<file path="src/rtl/int_ctrl_if.sv">
// Register bus between the host and the interrupt controller.
// The host drives strobes, address and write data; the controller returns
// registered read data.
interface int_ctrl_if;
    logic        bus_we;
    logic        bus_re;
    logic [1:0]  bus_addr;
    logic [31:0] bus_wdata;
    logic [31:0] bus_rdata;

    modport master (
        output bus_we, bus_re, bus_addr, bus_wdata,
        input  bus_rdata
    );

    modport slave (
        input  bus_we, bus_re, bus_addr, bus_wdata,
        output bus_rdata
    );
endinterface

</file>
<file path="src/rtl/int_ctrl.sv">
// Four-source interrupt controller for coprocessor 0.
// Sources are synchronized, optionally debounced, edge-detected into
// pending bits, and presented one at a time (lowest index first) on INT.
// Optional feature: define INTC_DEBOUNCE_EN to insert a per-source
// stable-level filter of DEBOUNCE_CYCLES cycles.
module int_ctrl #(
    parameter int unsigned DEBOUNCE_CYCLES = 16
) (
    input  logic        clk,
    input  logic        reset,
    input  logic [3:0]  irq_src,
    input  logic        INT_ACK,
    int_ctrl_if.slave   bus,
    output logic        INT,
    output logic [1:0]  int_id,
    output logic [15:0] DEBUG_INTINFO
);

    typedef enum logic [1:0] {
        IDLE    = 2'd0,
        REQ     = 2'd1,
        SERVICE = 2'd2
    } state_t;

    state_t      state_q, state_d;
    logic [3:0]  sync1_q, sync2_q;
    logic [3:0]  level, prev_q, edge_hit;
    logic [3:0]  warm_q;
    logic [3:0]  pending_q, pending_d, pend_base;
    logic [3:0]  mask_q, mask_d, w1c, req_vec;
    logic [1:0]  int_id_q, int_id_d;
    logic        int_q, int_d;
    logic        eoi_wr;
    logic [31:0] rdata_q, rdata_d;
    logic        wdata_unused;

    // Two-flop synchronizer plus a warm-up shift register; edges are only
    // recognised once every stage holds a genuine post-reset sample, so a
    // source that is already high at release does not look like an edge.
    always_ff @(posedge clk or negedge reset) begin
        if (!reset) begin
            sync1_q <= '0;
            sync2_q <= '0;
            warm_q  <= '0;
        end else begin
            sync1_q <= irq_src;
            sync2_q <= sync1_q;
            warm_q  <= {warm_q[2:0], 1'b1};
        end
    end

`ifdef INTC_DEBOUNCE_EN
    logic [3:0] filt_q;
    logic [7:0] cnt_q [4];

    // Filtered level follows the synchronized level only after it has
    // differed for DEBOUNCE_CYCLES consecutive cycles; during warm-up the
    // filter is loaded directly so a held-high source is taken as the baseline.
    always_ff @(posedge clk or negedge reset) begin
        if (!reset) begin
            filt_q <= '0;
            for (int unsigned i = 0; i < 4; i++) cnt_q[i] <= '0;
        end else if (!warm_q[2]) begin
            filt_q <= sync2_q;
            for (int unsigned i = 0; i < 4; i++) cnt_q[i] <= '0;
        end else begin
            for (int unsigned i = 0; i < 4; i++) begin
                if (sync2_q[i] == filt_q[i]) begin
                    cnt_q[i] <= '0;
                end else if (cnt_q[i] == 8'(DEBOUNCE_CYCLES - 1)) begin
                    filt_q[i] <= sync2_q[i];
                    cnt_q[i]  <= '0;
                end else begin
                    cnt_q[i] <= cnt_q[i] + 8'd1;
                end
            end
        end
    end

    assign level = filt_q;
`else
    assign level = sync2_q;
`endif

    // Previous filtered level for rising-edge detection.
    always_ff @(posedge clk or negedge reset) begin
        if (!reset) prev_q <= '0;
        else        prev_q <= level;
    end

    assign edge_hit  = level & ~prev_q & {4{warm_q[3]}};
    assign w1c       = (bus.bus_we && bus.bus_addr == 2'd0) ? bus.bus_wdata[3:0] : '0;
    assign mask_d    = (bus.bus_we && bus.bus_addr == 2'd1) ? bus.bus_wdata[3:0] : mask_q;
    assign eoi_wr    = bus.bus_we && (bus.bus_addr == 2'd3);
    assign pend_base = (pending_q & ~w1c) | edge_hit;
    assign req_vec   = pending_q & mask_q;

    // Next state, request output, latched ID and pending update.
    always_comb begin
        state_d   = state_q;
        int_id_d  = int_id_q;
        int_d     = 1'b0;
        pending_d = pend_base;
        unique case (state_q)
            IDLE: begin
                if (req_vec != 4'b0000) begin
                    state_d = REQ;
                    int_d   = 1'b1;
                    if      (req_vec[0]) int_id_d = 2'd0;
                    else if (req_vec[1]) int_id_d = 2'd1;
                    else if (req_vec[2]) int_id_d = 2'd2;
                    else                 int_id_d = 2'd3;
                end
            end
            REQ: begin
                // Acknowledge wins over a same-cycle clear or unmask; a new
                // edge on the acknowledged source still re-arms its bit.
                if (INT_ACK) begin
                    pending_d = (pend_base & ~(4'b0001 << int_id_q)) | edge_hit;
                    state_d   = SERVICE;
                end else if (!pend_base[int_id_q] || !mask_d[int_id_q]) begin
                    state_d = IDLE;
                end else begin
                    int_d = 1'b1;
                end
            end
            SERVICE: begin
                if (eoi_wr) state_d = IDLE;
            end
            default: state_d = IDLE;
        endcase
    end

    // Controller state registers.
    always_ff @(posedge clk or negedge reset) begin
        if (!reset) begin
            state_q   <= IDLE;
            int_id_q  <= '0;
            int_q     <= 1'b0;
            pending_q <= '0;
            mask_q    <= '0;
        end else begin
            state_q   <= state_d;
            int_id_q  <= int_id_d;
            int_q     <= int_d;
            pending_q <= pending_d;
            mask_q    <= mask_d;
        end
    end

    // Read mux; a read that coincides with a write returns zero.
    always_comb begin
        rdata_d = '0;
        if (bus.bus_re && !bus.bus_we) begin
            unique case (bus.bus_addr)
                2'd0:    rdata_d = {28'b0, pending_q};
                2'd1:    rdata_d = {28'b0, mask_q};
                2'd2:    rdata_d = {29'b0, state_q == SERVICE, int_id_q};
                default: rdata_d = '0;
            endcase
        end
    end

    // Registered read data.
    always_ff @(posedge clk or negedge reset) begin
        if (!reset) rdata_q <= '0;
        else        rdata_q <= rdata_d;
    end

    assign wdata_unused  = ^bus.bus_wdata[31:4];
    assign bus.bus_rdata = rdata_q;
    assign INT           = int_q;
    assign int_id        = int_id_q;
    assign DEBUG_INTINFO = {6'b0, state_q, mask_q, pending_q};

endmodule

</file>
<file path="src/flat_wrapper.sv">
// flat-port wrapper written by rule: the top's interface ports become plain ports
module int_ctrl_flat 
#(
    parameter int unsigned DEBOUNCE_CYCLES = 16
)
  (clk, reset, irq_src, INT_ACK, INT, int_id, DEBUG_INTINFO, bus_bus_we, bus_bus_re, bus_bus_addr, bus_bus_wdata, bus_bus_rdata);
  int_ctrl_if bus_i ();
  input  logic clk;
  input  logic reset;
  input  logic [3:0] irq_src;
  input  logic INT_ACK;
  output logic INT;
  output logic [1:0] int_id;
  output logic [15:0] DEBUG_INTINFO;
  input wire logic [$bits(bus_i.bus_we)-1:0] bus_bus_we;
  input wire logic [$bits(bus_i.bus_re)-1:0] bus_bus_re;
  input wire logic [$bits(bus_i.bus_addr)-1:0] bus_bus_addr;
  input wire logic [$bits(bus_i.bus_wdata)-1:0] bus_bus_wdata;
  output wire logic [$bits(bus_i.bus_rdata)-1:0] bus_bus_rdata;
  assign bus_i.bus_we = bus_bus_we;
  assign bus_i.bus_re = bus_bus_re;
  assign bus_i.bus_addr = bus_bus_addr;
  assign bus_i.bus_wdata = bus_bus_wdata;
  assign bus_bus_rdata = bus_i.bus_rdata;
  int_ctrl #(.DEBOUNCE_CYCLES(DEBOUNCE_CYCLES)) u_core (.clk(clk), .reset(reset), .irq_src(irq_src), .INT_ACK(INT_ACK), .bus(bus_i), .INT(INT), .int_id(int_id), .DEBUG_INTINFO(DEBUG_INTINFO));
endmodule
</file>
<file path="config.mk">
export PLATFORM = asap7
export DESIGN_NAME = int_ctrl_flat
export DESIGN_NICKNAME = d
export VERILOG_FILES = /design/src/rtl/int_ctrl_if.sv /design/src/rtl/int_ctrl.sv /design/src/flat_wrapper.sv
export SDC_FILE = /design/constraint.sdc
export NUM_CORES = 1
export LEC_CHECK = 0
export BUFFER_PORTS_ARGS = -buffer_cell BUFx2_ASAP7_75t_R
export CAP_MARGIN = 20
export CORE_MARGIN = 1.5
export CORE_UTILIZATION = 43
export CORNER = TC
export CTS_CLUSTER_DIAMETER = 30
export DETAILED_ROUTE_END_ITERATION = 8
export PLACE_DENSITY_LB_ADDON = 0.05
export SLEW_MARGIN = 5
export SYNTH_ARGS = -nofsm -noshare
export SYNTH_HDL_FRONTEND = slang
export SYNTH_SLANG_ARGS = --single-unit
</file>
<file path="constraint.sdc">
# times in ps, capacitances in fF
create_clock -name clk -period 230 [get_ports clk]
set_input_delay 11.5 -clock clk [delete_from_list [all_inputs] [get_ports clk]]
set_output_delay 11.5 -clock clk [all_outputs]
set_load 5 [all_outputs]
</file>
======== Word level (Yosys, flattened, before mapping) ========
Cells that the tools add are included.
storage, ports and cells
  RAM bits ................................ 0
  register bits after elaboration ......... 61
  input bits .............................. 43
  bits in read-only memories .............. 0
  output and inout bits ................... 51
  word-level logic and storage cells ...... 65
  memories ................................ 0
  bits in latches ......................... 0
cells by class
  equality and inequality tests ........... 8
  add/subtract/negate cells ............... 0
  magnitude comparators ................... 1
  $mul .................................... 0
  divide/modulo/power cells ............... 0
  shift operators ......................... 1
  multiplexer cells ....................... 22
  bitwise operators ....................... 10
  reduce and logical (&&, ||, !) cells .... 13
operator list
  cell                                                  number
  2-to-1 mux 32 bit                                     1
  bitwise AND 4 bit                                     5
  2-to-1 mux 4 bit                                      4
  2-to-1 mux 2 bit                                      6
  NOT 4 bit                                             3
  one-hot mux 4 bit (3 select lines)                    1
  OR 4 bit                                              2
  equality test 2 bit (second input constant)           3
  2-to-1 mux 1 bit                                      6
  one-hot mux 2 bit (3 select lines)                    1
  binary-select mux 1 bit (select 2 bit)                2
  equality test 2 x 1 -> 1 bit (second input constant)  2
  logical AND 1 bit                                     4
  zero test 2 bit                                       2
  != test 2 x 1 -> 1 bit (second input constant)        2
  nonzero test 4 bit                                    1
  left shift 1 x 2 -> 4 bit (first input constant)      1
  zero test 1 bit                                       3
  < comparator 2 x 3 -> 1 bit (second input constant)   1
  != test 3 x 2 -> 1 bit (second input constant)        1
  AND reduction 3 bit                                   1
  one-hot mux 1 bit (2 select lines)                    1
  AND reduction 2 bit                                   1
  logical OR 1 bit                                      1

======== Logic depth before layout (Yosys ltp) ========
Gate-level depths: netlist of run 1.
  word-level depth ........................ 13
  mapped depth ............................ 8
  depth with buffers taken out ............ 6

======== Worst setup path after synthesis of run 1 ========
Ideal clock, no wire load.
  kind .................................... reg-to-reg
  start point ............................. reg u_core.int_id_q[1] (netlist: u_core.int_id[1])
  end point ............................... reg u_core.int_q (netlist: u_core.INT)
  library setup time ...................... 8.4 ps
  slack ................................... -19.8 ps
  data required time ...................... 221.6 ps
  cell stages (with the launch flop) ...... 9
  arrival time ............................ 241.5 ps
  path buffers ............................ 2
  clock period less this slack ............ 249.8 ps
  path through ............................ DFFASRHQNx1 > BUFx3 > INVx2 > BUFx3 > NAND2x1 > OA211x2 > OR3x1 > AND2x2 > AO21x2
on the way
  word-level cells in the longest chain between the ends .. 7
  elaborated cells on any way between the ends .. 10
  those cells by class .................... mux (7); reduce/logical (3)
RTL lines
  item                                    RTL line         RTL
  start: declaration                      int_ctrl.sv:31   logic [1:0] int_id_q, int_id_d;
  start signal: assignment                int_ctrl.sv:144  int_id_q <= int_id_d;
  binary-select mux 1 bit (select 2 bit)  int_ctrl.sv:121  end else if (!pend_base[int_id_q] || !mask_d[int_id_q]) begin
  2-to-1 mux 1 bit (not written as such)  int_ctrl.sv:121
  zero test 1 bit                         int_ctrl.sv:121
  logical OR 1 bit (*)                    int_ctrl.sv:121
  2-to-1 mux 1 bit (*)                    int_ctrl.sv:121
  2-to-1 mux 1 bit (*)                    int_ctrl.sv:118  if (INT_ACK) begin
  one-hot mux 1 bit (2 select lines) (*)  int_ctrl.sv:104  unique case (state_q)
  via u_core.int_d                        int_ctrl.sv:32   logic int_q, int_d;
  end signal: assignment                  int_ctrl.sv:145  int_q <= int_d;
  end: declaration                        int_ctrl.sv:32
The timed path passes the listed nets; every way through them passes the cells marked *. The select of a mux whose other input is x is not followed.
A chain may end at the register's enable or synchronous reset.

======== Worst setup path after layout of run 1 ========
Same ends and word-level chain as after synthesis.

==> run summary, run 1 <==
STA
----------------------------------------------------------------------------------------
Worst slew pin tran .......................................................       109 ps
Final hold violations .....................................................            0
Setup repair after global routing missed its margin .......................          yes
Clock period minus final worst setup slack ................................       229 ps
Portion of the clock cycle consumed by the worst path in the final layout .        99.6%
Max_slew headroom .........................................................        66.0%
Worst path setup slack after routing ......................................     0.931 ps
Final setup violating endpoints ...........................................            0
Slew Limit Fails ..........................................................            0
Maximum clock frequency ...................................................     4.37 GHz
Worst setup skew after layout .............................................      4.28 ps

CLOCKING
----------------------------------------------------------------------------------------
Clock Latency Late Sink ...................................................        51 ps
Clock root cell ...........................................................        BUFx2
Total clock buffers created by CTS ........................................            5
# H-tree levels ...........................................................            2
Bufs on Longest Clock Path ................................................            2
Number of sinks on the clock net ..........................................           33
Register clock-pin slew on the reported worst setup and hold paths ........        31 ps
CTS tree ..................................................................         done

ROUTING
----------------------------------------------------------------------------------------
First DRT Iteration DRCs ..................................................           20
Remaining routing DRC violations ..........................................            0
Number of iterations in the first detailed-routing pass ...................            2
Highest layer used for signal routing .....................................           M5
Detail Route M3 WL ........................................................       264 um
Total length of routed M4 wires ...........................................        44 um
WL/cell ...................................................................      1.49 um
Sum of routed wire segments on M2 .........................................       189 um
Drt via density ...........................................................         5.33
Wire length after detailed routing ........................................       526 um
Final antenna-violating net count .........................................            0
DR vias ...................................................................         1875

PWR
----------------------------------------------------------------------------------------
Total leakage power .......................................................    0.0198 uW
Pwr dens .................................................................. 19700 nW/um2
Switching power total .....................................................       277 uW
Portion of total power attributed to combinational logic ..................        51.8%
Internal power of the cells ...............................................       367 uW
Portion of total power attributed to the clock network ....................        14.8%
Worst IR drop on VDD ......................................................      4.22 mV
Switching Fraction ........................................................        43.0%
Sequential power share ....................................................        33.5%

FLOORPLANNING
----------------------------------------------------------------------------------------
Chip Width ................................................................      10.8 um
Site Rows .................................................................           28
Number of I/O pins ........................................................           94
Core region area ..........................................................     58.4 um2
Starting density of the core ..............................................        44.4%
Die Outline Area ..........................................................      116 um2
Vert. Die Dim .............................................................      10.8 um

LOGIC SYNTHESIS
----------------------------------------------------------------------------------------
Yosys cell types ..........................................................           28
Share of the synthesized area in the top cell type ........................        48.3%
Share of the yosys chip area belonging to registers .......................        48.3%
Synthesized instance count ................................................          197
Number of flip-flops and latches in the synthesized netlist ...............           33
Top cells by area in the synthesized netlist .............................. DFFASRHQNx1, BUFx2, INVx1
Area of the mapped netlist ................................................     25.9 um2
Largest area contributor in the netlist ...................................  DFFASRHQNx1
Average footprint of a synthesized cell ...................................    0.131 um2
Yosys warnings ............................................................            1

PLACED DESIGN
----------------------------------------------------------------------------------------
Post-Place Worst Slack ....................................................      3.97 ps
Number of input and output port buffers inserted ..........................           31
Post-DP Area ..............................................................     30.3 um2
Weighted congestion at the end of routability-driven global placement .....        0.515
Detailed Place HPWL .......................................................       416 um

GLOBAL ROUTING
----------------------------------------------------------------------------------------
First-pass GRT wire length ................................................       813 um
Largest net degree at the start of global routing .........................           25
Overall routing resource usage ............................................        5.65%
Grt ovf ...................................................................            0
Vias in the first global route ............................................         1776

CRITICAL PATH
----------------------------------------------------------------------------------------
Data arrival time of the critical path ....................................       267 ps
CP max stage delay ........................................................        76 ps
Category of the worst setup path capture point ............................     register
Class of the most critical setup path .....................................   reg -> reg
Chain of cells forming the critical path .................................. INVx2 -> AO21x1 -> AND4x2 -> OR3x1 -> AND2x2 -> AO21x2
Slowest CP cell ...........................................................  DFFASRHQNx1
Kind of launch point of the worst setup path ..............................     register
R2R setup slack ...........................................................       0.9 ps
Critical path fanouts, max ................................................            7
Data required time at the worst endpoint ..................................       268 ps

LAYOUT
----------------------------------------------------------------------------------------
Multi-input combinational cell area .......................................     8.11 um2
Final Cell Area ...........................................................     32.7 um2
Footprint of the flip-flops and latches ...................................     12.5 um2
Fraction of final layout cells with drive strength greater than 1 .........        35.8%
Count of filler cells inserted in the layout ..............................          373
Diodes inserted ...........................................................            0
Net count, final ..........................................................          339
Signed area change from the synthesized netlist to the final layout .......        26.4%

STATUS
----------------------------------------------------------------------------------------
Status .................................................................... finished, final reports clean

JOB
----------------------------------------------------------------------------------------
Max cap viols .............................................................            0

HOLD PATH
----------------------------------------------------------------------------------------
Class of the most critical hold timing path ...............................  in -> async

[worst max-delay path, delay by kind of cell (launching register included)]
family | cells | cell delay (ps)
compound gates | 2 | 43
buf+inv | 1 | 26
simple gates | 3 | 71
flops | 1 | 76
[synthesized netlist by cell type, drive strengths merged]
cell / number
AO32: 1
AND4: 4
OA31: 1
TIEHI: 1
NOR2: 1
OA211: 6
OAI22: 2
BUF: 40
OA21: 10
AND2: 5
OAI21: 3
TIELO: 1
OR2: 3
AO21: 12
AOI211: 2
NAND2: 11
INV: 41
OA33: 1
AND3: 12
OR3: 7
DFFASRHQN: 33
[through the flow]
stage | hold slack, ps | utilization, % | TNS (ps) | instances | total power, uW
2_1_floorplan | -9.66 | - | -16.0 | 263 | 496
3_3_place_gp | 16.9 | 52.0 | 0 | 321 | 547
3_5_place_dp | 17.0 | 52.0 | 0 | 321 | 548
4_1_cts | 2.81 | 56.0 | 0 | 352 | 648
5_1_grt | 1.50 | 56.1 | -7.04 | 352 | 671
6_report | 0.999 | 56.1 | 0 | 352 | 644
[power by group through the flow]
stage | combinational (uW) | sequential, uW | clock (uW)
after floorplan | 281 | 216 | 0
after global placement | 326 | 221 | 0
after detailed placement | 327 | 221 | 0
after CTS | 334 | 216 | 97.4
after global routing | 349 | 218 | 104
final | 334 | 216 | 95.1
[final timing paths]
path,cells past startpoint,start,endpoint
setup / recovery,6,u_core.int_id[1],u_core.INT
hold / removal,3,reset,u_core.mask_q[3]
setup reg to reg,6,u_core.int_id[1],u_core.INT
hold reg to reg,1,u_core.warm_q[0],u_core.warm_q[1]
max in group asynchronous,4,reset,u_core.pending_q[0]
min in group clk,4,irq_src[1],u_core.sync1_q[1]
[repair_timing]
action / CTS / global route
gates resized for setup: 0 / 1
setup endpoints to repair: 0 / 3
setup buffers: 0 / 0
hold endpoints to repair: 47 / 0
hold buffers: 24 / 0
[layout by cell type, fill, tap and decap left out]
cell / Yosys / layout
OA31x2: 1 / 1
AND2x2: 5 / 5
BUFx3: 3 / 12
AO21x1: 10 / 10
BUFx8: 0 / 1
INVx4: 0 / 1
OR2x2: 3 / 3
AO32x1: 1 / 1
AO21x2: 2 / 2
OR3x1: 7 / 7
OAI22x1: 2 / 2
AND4x2: 1 / 1
AOI211x1: 2 / 2
TIELOx1: 1 / 34
AND3x1: 12 / 12
OA33x2: 1 / 1
OA21x2: 10 / 10
TIEHIx1: 1 / 34
INVx1: 37 / 37
AND4x1: 3 / 3
INVx5: 1 / 1
BUFx2: 34 / 59
NAND2x1: 11 / 11
OAI21x1: 3 / 3
OA211x2: 6 / 6
DFFASRHQNx1: 33 / 33
INVx2: 3 / 3
NOR2x1: 1 / 1
[logic make-up after synthesis]
| kind of cell | Yosys count | synth area share, % |
|---|---|---|
| DFF | 33 | 48.3 |
| and+or+nand+nor | 43 | 14.8 |
| other | 2 | 0.338 |
| AOI/OAI and AO/OA | 38 | 16.5 |
| buffers and inverters | 81 | 20.0 |
[layout make-up]
| class | count | share of cell area, % |
|---|---|---|
| Timing Repair Buffer | 66 | 15.2 |
| Tap cell | 56 | 4.99 |
| Inverter | 41 | 5.79 |
| Multi-Input combinational cell | 81 | 24.8 |
| Tie cell | 68 | 9.09 |
| Clock buffer | 6 | 1.65 |
| Clock inverter | 1 | 0.267 |
| Sequential cell | 33 | 38.2 |
[flip-flops by register name, indices dropped and copies added, names as in the netlist]
signal	count
u_core.prev_q	4
u_core.state_q	2
u_core.pending_q	4
u_core.int_id	2
u_core.sync1_q	4
u_core.level	4
u_core.bus.bus_rdata	4
u_core.INT	1
u_core.warm_q	4
u_core.mask_q	4
[routing by layer]
layer / global-route usage (%) / up-vias
M2: 11.2 / 1011
M1: - / 717
M7: 0 / -
M5: 2.10 / 0
M3: 11.9 / 104
M6: 0 / 0
M4: 2.32 / 43
Note: power is estimated with default switching activity, not from simulation.
==> inputs of run 2 (changes only) <==
--- a/constraint.sdc
+++ b/constraint.sdc
@@ -4,2 +4,2 @@
 set_output_delay 11.5 -clock clk [all_outputs]
-set_load 5 [all_outputs]
+set_load 2 [all_outputs]
==> run 2 against run 1 <==
The flow now finishes with violations (negative setup slack). Routed wire length is the same. Sequential share of layout area about the same. Worst setup slack worse by 5.5 ps. Clock power is 6% higher. Power down 6.0%. Critical endpoint unchanged. Largest cell class unchanged.
==> run summary, run 2 (synthesized netlist as in run 1, its figures left out) <==
STATUS
----------------------------------------------------------------------------------------
Status .................................................................... finished, violations left
Violated checks ........................................................... negative setup slack

LAYOUT
----------------------------------------------------------------------------------------
Signed area change from the synthesized netlist to the final layout .......        26.4%
Fraction of final layout cells with drive strength greater than 1 .........        35.8%
Final Cell Area ...........................................................     32.7 um2
Diodes inserted ...........................................................            0
Net count, final ..........................................................          338
Most frequent standard cell in the layout excluding fill and tap cells ....        BUFx2
Commonest cells after routing, fill and taps aside ........................ BUFx2, INVx1, TIELOx1, TIEHIx1, DFFASRHQNx1

ROUTING
----------------------------------------------------------------------------------------
Wire length after detailed routing ........................................       526 um
First DRT Iteration DRCs ..................................................           53
DR vias ...................................................................         1838
Remaining routing DRC violations ..........................................            0
Final antenna-violating net count .........................................            0
WL/cell ...................................................................      1.49 um
Drt via density ...........................................................         5.22
Number of iterations in the first detailed-routing pass ...................            2

PWR
----------------------------------------------------------------------------------------
Switching power total .....................................................       238 uW
Pwr dens .................................................................. 18500 nW/um2
Worst IR drop on VDD ......................................................      4.02 mV
Switching Fraction ........................................................        39.4%
Total leakage power .......................................................    0.0198 uW
Sequential power share ....................................................        35.6%
Internal power of the cells ...............................................       367 uW
Portion of total power attributed to combinational logic ..................        47.6%
Portion of total power attributed to the clock network ....................        16.7%

PLACED DESIGN
----------------------------------------------------------------------------------------
Detailed Place HPWL .......................................................       412 um
Weighted congestion at the end of routability-driven global placement .....        0.514
Post-DP Area ..............................................................     30.3 um2
Number of input and output port buffers inserted ..........................           31

STA
----------------------------------------------------------------------------------------
Portion of the clock cycle consumed by the worst path in the final layout .         102%
Final hold violations .....................................................            0
Maximum clock frequency ...................................................     4.26 GHz
Clock period minus final worst setup slack ................................       235 ps
Slew Limit Fails ..........................................................            0
Worst path setup slack after routing ......................................     -4.57 ps
Setup repair after global routing missed its margin .......................          yes
Hold slack final ..........................................................      4.17 ps
Final setup violating endpoints ...........................................            2
Worst setup skew after layout .............................................      4.41 ps
Worst slew pin tran .......................................................       159 ps
Max_slew headroom .........................................................        50.3%

GLOBAL ROUTING
----------------------------------------------------------------------------------------
Vias in the first global route ............................................         1777
Grt ovf ...................................................................            0
Largest net degree at the start of global routing .........................           34
First-pass GRT wire length ................................................       840 um
Overall routing resource usage ............................................        5.85%

CLOCKING
----------------------------------------------------------------------------------------
Clock Latency Late Sink ...................................................        52 ps
Bufs on Longest Clock Path ................................................            2
# H-tree levels ...........................................................            2
Number of instances resized during post-cts repair ........................            0
CTS tree ..................................................................         done
Register clock-pin slew on the reported worst setup and hold paths ........        34 ps
Number of sinks on the clock net ..........................................           33
Clock root cell ...........................................................        BUFx2
Total clock buffers created by CTS ........................................            5

CRITICAL PATH
----------------------------------------------------------------------------------------
Category of the worst setup path capture point ............................     register
Kind of launch point of the worst setup path ..............................     register
Data arrival time of the critical path ....................................       271 ps
Class of the most critical setup path .....................................   reg -> reg
Launch instance of the worst register-to-register path .................... u_core.int_id[1]
Critical path fanouts, max ................................................            7
Crit. Startpoint .......................................................... u_core.int_id[1]
Data required time at the worst endpoint ..................................       266 ps
R2R setup slack ...........................................................        -5 ps

JOB
----------------------------------------------------------------------------------------
Max cap viols .............................................................            0

FLOORPLANNING
----------------------------------------------------------------------------------------
Site Rows .................................................................           28
Starting density of the core ..............................................        44.4%
Vert. Die Dim .............................................................      10.8 um
Chip Width ................................................................      10.8 um
Die Outline Area ..........................................................      116 um2
Number of I/O pins ........................................................           94
Core region area ..........................................................     58.4 um2

HOLD PATH
----------------------------------------------------------------------------------------
Class of the most critical hold timing path ...............................  in -> async

==> run 2: cell count changes in the layout (fill, tap and decap cells not counted) <==
cell	change
BUFx3	-1
INVx3	+1
==> run 2: layout make-up <==
cell class	count	area [um2]
Clock buffer	6	0.539
Clock inverter	2	0.160
Fill cell	358	25.7
Inverter	41	1.90
Multi-Input combinational cell	81	8.11
Sequential cell	33	12.5
Tap cell	56	1.63
Tie cell	68	2.97
Timing Repair Buffer	65	4.90
==> run 2: path summary, 6_finish.rpt <==
path                                           endpoint  cells after the start
worst max-delay path                         u_core.INT                      6
worst max register to register               u_core.INT                      6
worst min-delay path            u_core.bus.bus_rdata[3]                      3
min in group clk                      u_core.sync1_q[0]                      4
worst min register to register         u_core.warm_q[1]                      1
max in group asynchronous           u_core.pending_q[0]                      3
==> run 2: critical path, stage by stage (launching register included) <==
cell         delay, ps
DFFASRHQNx1         77
INVx2               27
AO21x1              24
AND4x2              35
OR3x1               15
AND2x2              21
AO21x2              20
==> run 2: stage by stage <==
step	setup WS (ps)	cells	total power (uW)	TNS (ps)	util, %
after floorplan	-4.98	263	453	-9.96	-
after global placement	4.64	321	503	0	52.0
after detailed placement	3.10	321	504	0	52.0
after CTS	-5.43	352	610	-10.4	56.0
after global routing	-10.9	352	632	-21.6	56.0
final	-4.57	352	605	-8.49	56.0
==> run 2: repair_timing <==
item                                    in CTS  in global routing
hold endpoints to repair                    47                  0
hold buffers                                23                  0
setup buffers                                0                  0
pin swaps                                    0                  5
cloned                                       0                  0
endpoints found under the setup margin       2                  2
==> run 2: per-layer routing <==
layer  global-route usage, %  part of all wire, %  vias to the layer above  wire length [um]
M1                         -                    -                      716                 -
M2                      11.5                   37                      982               193
M3                      12.2                   49                       95               259
M4                      2.50                  8.2                       45                43
M5                      2.36                  5.7                        0                30
M6                         0                    0                        0                 0
M7                         0                    0                        -                 0
==> run 2: power by group through the flow <==
stage | sequential [uW] | combinational, uW | clock, uW
global placement | 221 | 282 | 0
detailed placement | 221 | 283 | 0
floorplan | 216 | 237 | 0
finish | 216 | 288 | 101
CTS | 216 | 290 | 104
global route | 218 | 305 | 109
==> inputs of run 3 (changes only) <==
ABC_AREA = 1   (was unset)
CELL_PAD_IN_SITES_DETAIL_PLACEMENT = 0   (was unset)
CELL_PAD_IN_SITES_GLOBAL_PLACEMENT = 1   (was unset)
CORE_UTILIZATION = 32   (was 43)
TNS_END_PERCENT = 20   (was unset)
==> run 3 against run 2 <==
The flow now finishes without violations. Cell count grew 0.85%. Die area is 24% higher. Clock-buffer cell count stayed put. Critical path depth unchanged. Utilization is 13 points lower. Register-to-register slack better by 21 ps. Synthesized cell count down 1.5%. Global-route usage decreased by 1.1 points. Area after synthesis shrank 0.11%. Clock power about the same. Critical endpoint unchanged. Largest cell class unchanged.
==> run summary, run 3 <==
STATUS
----------------------------------------------------------------------------------------
Status .................................................................... finished, final reports clean

FLOORPLANNING
----------------------------------------------------------------------------------------
Starting density of the core ..............................................        33.4%
Site Rows .................................................................           32
Number of I/O pins ........................................................           94
Die Outline Area ..........................................................      144 um2
Core region area ..........................................................     77.4 um2
Chip Width ................................................................      12.0 um
Vert. Die Dim .............................................................      12.0 um

JOB
----------------------------------------------------------------------------------------
Max cap viols .............................................................            0

STA
----------------------------------------------------------------------------------------
Worst setup skew after layout .............................................      4.61 ps
Total Negative Setup Slacks ...............................................         0 ps
Worst slew pin tran .......................................................       106 ps
Max_slew headroom .........................................................        66.9%
Hold slack final ..........................................................      4.26 ps
Final setup violating endpoints ...........................................            0
Setup repair after global routing missed its margin .......................           no
Slew Limit Fails ..........................................................            0
Maximum clock frequency ...................................................     4.68 GHz
Portion of the clock cycle consumed by the worst path in the final layout .        93.0%
Final hold violations .....................................................            0
Clock period minus final worst setup slack ................................       214 ps

HOLD PATH
----------------------------------------------------------------------------------------
Class of the most critical hold timing path ...............................    in -> reg

GLOBAL ROUTING
----------------------------------------------------------------------------------------
Largest net degree at the start of global routing .........................           24
First-pass GRT wire length ................................................       873 um
Overall routing resource usage ............................................        4.75%
Global routing M2 resource utilization ....................................        9.89%
Global-route layer with the greatest usage ................................           M2
Grt ovf ...................................................................            0
Vias in the first global route ............................................         1665
GR Layer Usage M4 .........................................................        1.76%
Global routing usage on M3 ................................................        9.18%

LOGIC SYNTHESIS
----------------------------------------------------------------------------------------
Share of the synthesized area in the top cell type ........................        48.4%
Area of the mapped netlist ................................................     25.9 um2
Fraction of registers with async set/reset ................................         100%
Average footprint of a synthesized cell ...................................    0.133 um2
Synthesized instance count ................................................          194
Top cells by area in the synthesized netlist .............................. DFFASRHQNx1, BUFx2, OAI21x1
Share of the yosys chip area belonging to registers .......................        48.4%
Yosys cell types ..........................................................           21
Yosys warnings ............................................................            1
Largest area contributor in the netlist ...................................  DFFASRHQNx1
Top cells by count, synth ................................................. BUFx2, INVx1, DFFASRHQNx1, NAND2x1, OAI21x1
Most frequently used flop master after synthesis ..........................  DFFASRHQNx1
Number of flip-flops and latches in the synthesized netlist ...............           33

CLOCKING
----------------------------------------------------------------------------------------
Number of buffers inserted by post-CTS setup repair .......................            0
Clock Latency Late Sink ...................................................        51 ps
Number of sinks on the clock net ..........................................           33
Total clock buffers created by CTS ........................................            5
Register clock-pin slew on the reported worst setup and hold paths ........        34 ps
Bufs on Longest Clock Path ................................................            2
# H-tree levels ...........................................................            2
Clock root cell ...........................................................        BUFx2
CTS tree ..................................................................         done

LAYOUT
----------------------------------------------------------------------------------------
Commonest cells after routing, fill and taps aside ........................ BUFx2, INVx1, TIELOx1, TIEHIx1, DFFASRHQNx1
Signed area change from the synthesized netlist to the final layout .......        27.7%
Final Util ................................................................        42.7%
Final Cell Area ...........................................................     33.0 um2
Count of filler cells inserted in the layout ..............................          466
Diodes inserted ...........................................................            0
Most frequent standard cell in the layout excluding fill and tap cells ....        BUFx2
Net count, final ..........................................................          334
Fraction of final layout cells with drive strength greater than 1 .........        28.2%
Finished Layout Cells .....................................................          355

PWR
----------------------------------------------------------------------------------------
Pwr dens .................................................................. 17400 nW/um2
Worst IR drop on VDD ......................................................      3.88 mV
Total leakage power .......................................................    0.0188 uW

ROUTING
----------------------------------------------------------------------------------------
Final antenna-violating net count .........................................            0
Drt via density ...........................................................         4.91
First DRT Iteration DRCs ..................................................           27
Remaining routing DRC violations ..........................................            0
Wire length after detailed routing ........................................       549 um
DR vias ...................................................................         1744
Number of iterations in the first detailed-routing pass ...................            2
WL/cell ...................................................................      1.55 um

CRITICAL PATH
----------------------------------------------------------------------------------------
Class of the most critical setup path .....................................   reg -> reg
Chain of cells forming the critical path .................................. BUFx3 -> AND2x2 -> OAI21x1 -> NAND2x1 -> NOR2x1 -> OAI21x1
Category of the worst setup path capture point ............................     register
Data required time at the worst endpoint ..................................       264 ps
Family with the most delay on the worst path ..............................   flip-flops
CP max stage delay ........................................................        77 ps
Slowest CP cell ...........................................................  DFFASRHQNx1
Data arrival time of the critical path ....................................       248 ps
Most frequent cell on the critical path ...................................      OAI21x1
CP Buf/Inv Count ..........................................................            1
Critical path fanouts, max ................................................            4
Kind of launch point of the worst setup path ..............................     register

PLACED DESIGN
----------------------------------------------------------------------------------------
Post-DP Area ..............................................................     30.6 um2
Number of input and output port buffers inserted ..........................           31
Detailed Place HPWL .......................................................       440 um
Weighted congestion at the end of routability-driven global placement .....        0.522
Placed cells ..............................................................          324

[run 3: cell types whose count changed in the layout (fill, tap and decap cells not counted), moves of 4 or more]
cell,change
OAI21x1,+11
AND3x1,-5
BUFx3,-7
AOI21x1,+11
OA211x2,-5
AND2x2,-4
NOR3x1,+5
NAND2x1,+7
NOR2x1,+4
OA21x2,-5
[run 3: report_power, final]
part | leakage, uW | internal (uW) | total (uW) | switching (uW)
clock | 0.000682 | 38.9 | 98.1 | 59.3
combinational | 0.0124 | 106 | 265 | 159
sequential | 0.00576 | 182 | 212 | 30.3
total | 0.0188 | 327 | 576 | 249
[run 3: layout make-up]
class	count	area, um2	share of cell area (%)
Sequential cell	33	12.5	37.9
Tap cell	64	1.87	5.65
Inverter	39	1.78	5.38
Clock inverter	1	0.0875	0.265
Clock buffer	6	0.539	1.63
Timing Repair Buffer	60	4.51	13.6
Tie cell	68	2.97	9.00
Multi-Input combinational cell	84	8.78	26.6
[run 3: kinds of logic after synthesis]
kind of cell,share of synthesized area [%]
AO/OA/AOI/OAI,17.3
buffers and inverters,17.6
flip-flops,48.4
other,0.338
AND/OR/NAND/NOR,16.4
[run 3: metal layers]
metal / routed length [um] / vias up / part of all wire, %
M6: 0 / 0 / 0
M4: 29 / 45 / 5.3
M2: 208 / 924 / 38
M1: - / 688 / -
M3: 269 / 87 / 49
M5: 42 / 0 / 7.7
M7: 0 / - / 0
[run 3: worst min-delay path, cell delays in order]
cell,delay (ps)
BUFx2,24
NAND2x1,17
AO21x1,22
[run 3: path summary, 6_finish.rpt]
check                                 start                 to  slack [ps]  depth (start not counted)
setup / recovery           u_core.int_id[1]         u_core.INT          16                          6
hold / removal                   bus_bus_we   u_core.mask_q[1]           4                          3
setup reg to reg           u_core.int_id[1]         u_core.INT          16                          6
hold reg to reg            u_core.warm_q[1]   u_core.warm_q[2]          45                          1
max in group asynchronous             reset   u_core.mask_q[0]         137                          5
min in group asynchronous             reset  u_core.state_q[0]          14                          4
[run 3: per-stage QoR]
step / power (uW) / setup slack, ps
final: 576 / 16.2
after global routing: 605 / 4.82
after CTS: 579 / 5.42
after detailed placement: 476 / 6.56
after global placement: 476 / 7.08
after floorplan: 407 / 13.6
[run 3: timing repair]
action,CTS,global route
setup endpoints to repair,0,1
gates resized for setup,0,1
hold buffers,23,1
endpoints found under the hold margin,47,2
